## config.mk

```make
export PLATFORM = asap7
export DESIGN_NAME = patgen
export DESIGN_NICKNAME = d
export VERILOG_FILES = /design/src/rtl/patgen_pkg.sv /design/src/rtl/patgen_poscnt.sv /design/src/rtl/patgen.sv
export SDC_FILE = /design/constraint.sdc
export NUM_CORES = 1
export LEC_CHECK = 0
export BUFFER_PORTS_ARGS = -buffer_cell BUFx2_ASAP7_75t_R
export CAP_MARGIN = 40
export CORE_ASPECT_RATIO = 1.5
export CORE_MARGIN = 2
export CORE_UTILIZATION = 45
export CORNER = BC
export CTS_CLUSTER_SIZE = 28
export DETAILED_ROUTE_END_ITERATION = 7
export PLACE_DENSITY = 0.66
export RECOVER_POWER = 100
export SYNTH_ARGS = -nofsm -noshare
export SYNTH_HDL_FRONTEND = slang
export SYNTH_HIERARCHICAL = 1
export SYNTH_MINIMUM_KEEP_SIZE = 0
export SYNTH_SLANG_ARGS = --single-unit
```

## constraint.sdc

```tcl
# times in ps, capacitances in fF
create_clock -name DCLK -period 400 [get_ports DCLK]
set_clock_uncertainty 15 [all_clocks]
set_input_delay 40 -clock DCLK [delete_from_list [all_inputs] [get_ports DCLK]]
set_output_delay 40 -clock DCLK [all_outputs]
set_load 3 [all_outputs]
```

## src/rtl/patgen_pkg.sv

```systemverilog
// rtl/patgen_pkg.sv - shared constants for the display test-pattern generator
// Resolution table, pattern codes and 24-bit colour constants.
package patgen_pkg;

  typedef enum logic [2:0] {
    P_BAR    = 3'd0,
    P_RAMP   = 3'd1,
    P_CHECK  = 3'd2,
    P_LINE   = 3'd3,
    P_RED    = 3'd4,
    P_GREEN  = 3'd5,
    P_BLUE   = 3'd6,
    P_BORDER = 3'd7
  } pat_e;

  localparam logic [23:0] C_WHITE   = 24'hFFFFFF;
  localparam logic [23:0] C_YELLOW  = 24'hFFFF00;
  localparam logic [23:0] C_CYAN    = 24'h00FFFF;
  localparam logic [23:0] C_GREEN   = 24'h00FF00;
  localparam logic [23:0] C_MAGENTA = 24'hFF00FF;
  localparam logic [23:0] C_RED     = 24'hFF0000;
  localparam logic [23:0] C_BLUE    = 24'h0000FF;
  localparam logic [23:0] C_BLACK   = 24'h000000;

  // Table lookups instead of dividing HDO by 8 in hardware.
  function automatic logic [10:0] hdo_of(input logic [1:0] resol);
    case (resol)
      2'b00:   hdo_of = 11'd640;
      2'b01:   hdo_of = 11'd800;
      2'b10:   hdo_of = 11'd1024;
      default: hdo_of = 11'd1280;
    endcase
  endfunction

  function automatic logic [10:0] vdo_of(input logic [1:0] resol);
    case (resol)
      2'b00:   vdo_of = 11'd480;
      2'b01:   vdo_of = 11'd600;
      2'b10:   vdo_of = 11'd768;
      default: vdo_of = 11'd1024;
    endcase
  endfunction

  function automatic logic [10:0] barw_of(input logic [1:0] resol);
    case (resol)
      2'b00:   barw_of = 11'd80;
      2'b01:   barw_of = 11'd100;
      2'b10:   barw_of = 11'd128;
      default: barw_of = 11'd160;
    endcase
  endfunction

  function automatic logic [23:0] bar_color(input logic [2:0] idx);
    case (idx)
      3'd0:    bar_color = C_WHITE;
      3'd1:    bar_color = C_YELLOW;
      3'd2:    bar_color = C_CYAN;
      3'd3:    bar_color = C_GREEN;
      3'd4:    bar_color = C_MAGENTA;
      3'd5:    bar_color = C_RED;
      3'd6:    bar_color = C_BLUE;
      default: bar_color = C_BLACK;
    endcase
  endfunction

endpackage

```

## src/rtl/patgen_poscnt.sv

```systemverilog
// rtl/patgen_poscnt.sv - sync edge detection and pixel/line/bar/frame counters
// Counter values are valid for the cycle in which pre_de_i is high.
module patgen_poscnt
  import patgen_pkg::*;
#(
  parameter int CW = 11,
  parameter int FW = 8
) (
  input  logic          clk_i,
  input  logic          rst_i,
  input  logic [1:0]    resol_i,
  input  logic [2:0]    pat_sel_i,
  input  logic          vsync_x_i,
  input  logic          pre_de_i,
  output logic [CW-1:0] xpos_o,
  output logic [CW-1:0] ypos_o,
  output logic [2:0]    bidx_o,
  output logic [FW-1:0] fcnt_o,
  output pat_e          pat_o
);

  logic          vs_d_q, pde_d_q;
  logic [CW-1:0] xpos_q, xpos_d;
  logic [CW-1:0] ypos_q, ypos_d;
  logic [CW-1:0] bcnt_q, bcnt_d;
  logic [2:0]    bidx_q, bidx_d;
  logic [FW-1:0] fcnt_q, fcnt_d;
  pat_e          pat_q, pat_d;
  logic          vfall, defall;
  logic [CW-1:0] barw_m1;

  assign vfall   = vs_d_q & ~vsync_x_i;
  assign defall  = pde_d_q & ~pre_de_i;
  assign barw_m1 = CW'(barw_of(resol_i) - 11'd1);

  always_comb begin
    xpos_d = '0;
    bcnt_d = '0;
    bidx_d = '0;
    ypos_d = ypos_q;
    fcnt_d = fcnt_q;
    pat_d  = pat_q;
    if (pre_de_i) begin
      xpos_d = xpos_q + 1'b1;
      bidx_d = bidx_q;
      if (bcnt_q == barw_m1) begin
        bcnt_d = '0;
        if (bidx_q != 3'd7) bidx_d = bidx_q + 3'd1;
      end else begin
        bcnt_d = bcnt_q + 1'b1;
      end
    end
    // Frame start takes priority over the end-of-line increment.
    if (vfall) begin
      ypos_d = '0;
      fcnt_d = fcnt_q + 1'b1;
      pat_d  = pat_e'(pat_sel_i);
    end else if (defall) begin
      ypos_d = ypos_q + 1'b1;
    end
  end

  always_ff @(posedge clk_i or posedge rst_i) begin
    if (rst_i) begin
      vs_d_q  <= 1'b1;
      pde_d_q <= 1'b0;
      xpos_q  <= '0;
      ypos_q  <= '0;
      bcnt_q  <= '0;
      bidx_q  <= '0;
      fcnt_q  <= '0;
      pat_q   <= P_BAR;
    end else begin
      vs_d_q  <= vsync_x_i;
      pde_d_q <= pre_de_i;
      xpos_q  <= xpos_d;
      ypos_q  <= ypos_d;
      bcnt_q  <= bcnt_d;
      bidx_q  <= bidx_d;
      fcnt_q  <= fcnt_d;
      pat_q   <= pat_d;
    end
  end

  assign xpos_o = xpos_q;
  assign ypos_o = ypos_q;
  assign bidx_o = bidx_q;
  assign fcnt_o = fcnt_q;
  assign pat_o  = pat_q;

endmodule

```

## src/rtl/patgen.sv

```systemverilog
// rtl/patgen.sv - display test-pattern generator top
// Colour mux plus one register stage that keeps syncs, DE and RGB aligned.
module patgen
  import patgen_pkg::*;
#(
  parameter int CW  = 11,
  parameter int FW  = 8,
  parameter int CHK = 5
) (
  input  logic       DCLK,
  input  logic       DRST,
  input  logic [1:0] RESOL,
  input  logic [2:0] PAT_SEL,
  input  logic       DSP_HSYNC_X,
  input  logic       DSP_VSYNC_X,
  input  logic       DSP_preDE,
  output logic       DSP_HSYNC_OUT_X,
  output logic       DSP_VSYNC_OUT_X,
  output logic       DSP_DE,
  output logic [7:0] DSP_R,
  output logic [7:0] DSP_G,
  output logic [7:0] DSP_B
);

  logic [CW-1:0] xpos, ypos;
  logic [2:0]    bidx;
  logic [FW-1:0] fcnt;
  pat_e          pat;
  logic [23:0]   pat_rgb, rgb_d, rgb_q;
  logic          hs_q, vs_q, de_q;
  logic [CW-1:0] hdo_m1, vdo_m1;
  logic          on_border;

  patgen_poscnt #(.CW(CW), .FW(FW)) u_poscnt (
    .clk_i     (DCLK),
    .rst_i     (DRST),
    .resol_i   (RESOL),
    .pat_sel_i (PAT_SEL),
    .vsync_x_i (DSP_VSYNC_X),
    .pre_de_i  (DSP_preDE),
    .xpos_o    (xpos),
    .ypos_o    (ypos),
    .bidx_o    (bidx),
    .fcnt_o    (fcnt),
    .pat_o     (pat)
  );

  assign hdo_m1    = CW'(hdo_of(RESOL) - 11'd1);
  assign vdo_m1    = CW'(vdo_of(RESOL) - 11'd1);
  assign on_border = (xpos == '0) || (xpos == hdo_m1) || (ypos == '0) || (ypos == vdo_m1);

  always_comb begin
    pat_rgb = C_BLACK;
    case (pat)
      P_BAR:    pat_rgb = bar_color(bidx);
      P_RAMP:   pat_rgb = {3{xpos[7:0]}};
      P_CHECK:  pat_rgb = (xpos[CHK] ^ ypos[CHK]) ? C_BLACK : C_WHITE;
      P_LINE:   pat_rgb = (xpos == CW'({fcnt, 2'b00})) ? C_WHITE : C_BLACK;
      P_RED:    pat_rgb = C_RED;
      P_GREEN:  pat_rgb = C_GREEN;
      P_BLUE:   pat_rgb = C_BLUE;
      P_BORDER: pat_rgb = on_border ? C_WHITE : C_BLACK;
      default:  pat_rgb = C_BLACK;
    endcase
  end

  assign rgb_d = DSP_preDE ? pat_rgb : C_BLACK;

  always_ff @(posedge DCLK or posedge DRST) begin
    if (DRST) begin
      hs_q  <= 1'b1;
      vs_q  <= 1'b1;
      de_q  <= 1'b0;
      rgb_q <= C_BLACK;
    end else begin
      hs_q  <= DSP_HSYNC_X;
      vs_q  <= DSP_VSYNC_X;
      de_q  <= DSP_preDE;
      rgb_q <= rgb_d;
    end
  end

  assign DSP_HSYNC_OUT_X = hs_q;
  assign DSP_VSYNC_OUT_X = vs_q;
  assign DSP_DE          = de_q;
  assign DSP_R           = rgb_q[23:16];
  assign DSP_G           = rgb_q[15:8];
  assign DSP_B           = rgb_q[7:0];

endmodule

```

==> results.toml <==
[floorplan]
core_area_um2 = 127.2
start_util_pct = 45.99
fp.dieH_um = 17.96
rows = 51
dieWidth_um = 13.31
dieArea_um2 = 239.0
io_pins = 37

[setup_path]
crit_fanout = 8
timing.rr.start = "u_poscnt/xpos_o[5]"
critical_path_class = "flop to flop"
crit_family = "compound AO/OA/AOI/OAI gates"
cp_data_arrival_time_ps = 281
worst_setup_path_start_kind = "flop"
slowest_delay_ps = 49
r2r_setup_slack_ps = 139
reg2reg_depth = 7
cp_cell_sequence = "INVx1, OR4x1, OR5x1, NAND2x1, AO221x1, AO32x1, OA21x2"
path_buf_inv = 1
rr_endpoint = "rgb_q[21]"
cp-end-kind = "flop"
slowest_stage = "DFFASRHQNx1"
worstPathRequired_ps = 419

[sta]
worstMarginPinSlew_ps = 192.4
fmax_mhz = 3830
relSlewSlack_pct = 39.87
final.setup.worst_slack_ps = 138.9
period_needed_ps = 261.1
setup_viol = 0
tns_ps = 0
finalHoldViolCount = 0
slew_viol_final = 0
period_share_pct = 65.28
rsz0062_at_grt = "false"

[cells_and_area]
stdcell_count = 632
drive_gt1_share_pct = 29.06
antenna_cells = 0
mostFrequentLayoutCells = "80 x INVx1, 76 x DFFASRHQNx1, 76 x TIEHIx1, 52 x BUFx2, 24 x NAND2x1"
n_fill_cell = 683
areaGrowthSynthToFinish_pct = 17.83
nets = 535
layout_commonest_cell = "INVx1"

[outcome]
status = "finished clean"

[clock_network]
clk_latency_ps = 49
tritoncts = "built"
cts.sinks = 76
cts_hold_buf = 13
numCtsBuffers = 9
clk_path_buf_depth = 2
root_buffer = "BUFx4"
clk_pin_slew_ps = 18
cts_max_level = 3
ctsResizeCount = 0
post-cts-setup-buffer-count = 0

[drt]
wl_per_cell_um = 1.619
wl_um = 1023
drt_iter0_drc = 57
vias_per_cell = 5.924
num_vias = 3744
drc = 0
antenna_left = 0
drt_first_pass_iters = 4

[grt]
grt_pass1_wl_um = 1686
globalRouteTotalUtil_pct = 5.373
grt_max_degree = 53
grt-ovfl-total = 0
grt_pass1_vias = 3579

[yosys]
async_flop_share_pct = 100.0
yosysSeqAreaShare_pct = 49.26
synth-seq-cells = 76
yosysUniqueCellTypes = 37
synth_top_area_cell = "DFFASRHQNx1"
avgSynthCellArea_um2 = 0.1458
synth_area_leaders = "DFFASRHQNx1 49%, XNOR2x2 6.3%, INVx1 6.0%"
synth_top_flop_cell = "DFFASRHQNx1"
synth.top_cell.area_share_pct = 49.26
syn_inst = 401
yosysWarnings = 33
syn_area_um2 = 58.48

[run]
cap_viol_max_count = 0

[placed_design]
portBuffers = 36
pre_cts_slack_ps = 142.9
dp_hpwl_um = 774.7
gp_congestion = 0.5850
dpl.cell_count = 603

[power]
peakVddDrop_mv = 2.488
leakage_nw = 32.75
p_per_area_mw_per_mm2 = 9716

[hold_path]
hp-class = "primary input to flop"
hold_end = "DSP_HSYNC_OUT_X"
min-delay-start = "DSP_HSYNC_X"
holdPathStages = 4
==> state kept, by name, indices dropped and copies added, names as in the netlist <==
| signal | count |
|---|---|
| u_poscnt/xpos_o | 11 |
| u_poscnt/pat_o | 3 |
| u_poscnt/vs_d_q | 1 |
| u_poscnt/pde_d_q | 1 |
| rgb_q | 24 |
| DSP_DE | 1 |
| u_poscnt/bcnt_q | 11 |
| u_poscnt/fcnt_o | 8 |
| DSP_VSYNC_OUT_X | 1 |
| u_poscnt/ypos_o | 11 |
| u_poscnt/bidx_o | 3 |
| DSP_HSYNC_OUT_X | 1 |
==> routing by layer <==
metal | share of wire, % | wire length [µm] | vias up | GRT usage, %
M7 | 0 | 0 | - | 0
M6 | 0 | 0 | 0 | 0
M5 | 2.8 | 29 | 0 | 1.653
M4 | 6.0 | 61 | 29 | 2.008
M3 | 55 | 564 | 166 | 12.19
M2 | 36 | 367 | 2074 | 10.09
M1 | - | - | 1475 | -
==> power breakdown <==
part / internal [mW] / switching (mW)
clock network: 0.0756 / 0.110
logic: 0.105 / 0.101
registers: 0.251 / 0.0265
total: 0.432 / 0.238
==> tightest hold or removal path: cells and delay by family <==
kind                   cells  cell delay (ps)
buffers and inverters      4               47
==> kinds of logic (layout without fill, tap and decap cells) <==
group,Yosys count,count (layout),synth area share [%]
compound gates,67,67,12.81
xor+xnor,31,31,8.576
buf+inv,93,148,8.028
flops,76,76,49.26
other cells,2,76,0.1496
simple gates,132,132,21.17
==> worst max path at each step <==
stage	start	end	slack [ps]	cells after the start
finish	u_poscnt/xpos_o[5]	rgb_q[21]	139	7
detailed placement	u_poscnt/xpos_o[9]	rgb_q[21]	143	7
CTS	u_poscnt/xpos_o[9]	rgb_q[20]	140	7
global route	u_poscnt/xpos_o[9]	rgb_q[16]	133	7
floorplan	u_poscnt/xpos_o[9]	rgb_q[23]	157	8
global placement	u_poscnt/xpos_o[9]	rgb_q[21]	146	7
==> final cells by class <==
cell class / count / area (µm²) / share of cell area [%]
flip-flops and latches: 76 / 28.81 / 41.81
multi-input cells: 230 / 24.86 / 36.08
repair buffers: 52 / 3.791 / 5.501
inverters: 80 / 3.499 / 5.078
tie cells: 76 / 3.324 / 4.824
well taps: 102 / 2.974 / 4.317
clock buffers: 10 / 1.094 / 1.587
clock inverters: 6 / 0.5540 / 0.8041
==> synth_stat cells, types with 10 or more instances <==
| library cell | n |
|---|---|
| AND3x1 | 20 |
| OAI21x1 | 21 |
| OR2x2 | 11 |
| AO21x1 | 10 |
| AND4x1 | 14 |
| OA21x2 | 22 |
| AND2x2 | 16 |
| INVx1 | 80 |
| NAND2x1 | 24 |
| DFFASRHQNx1 | 76 |
| OR3x1 | 14 |
| XNOR2x2 | 23 |
==> stage by stage <==
| stage | total power [mW] | hold WS, ps | util [%] | area, µm² |
|---|---|---|---|---|
| floorplan | 0.4547 | 15.03 | - | 61.72 |
| global placement | 0.4869 | 26.23 | 52.25 | 66.44 |
| detailed placement | 0.4892 | 26.37 | 52.25 | 66.44 |
| CTS | 0.6739 | 7.562 | 54.29 | 69.04 |
| global route | 0.6945 | 7.668 | 54.19 | 68.91 |
| finish | 0.6694 | 10.29 | 54.19 | 68.91 |
No activity file was read; power rests on OpenSTA's default activity.
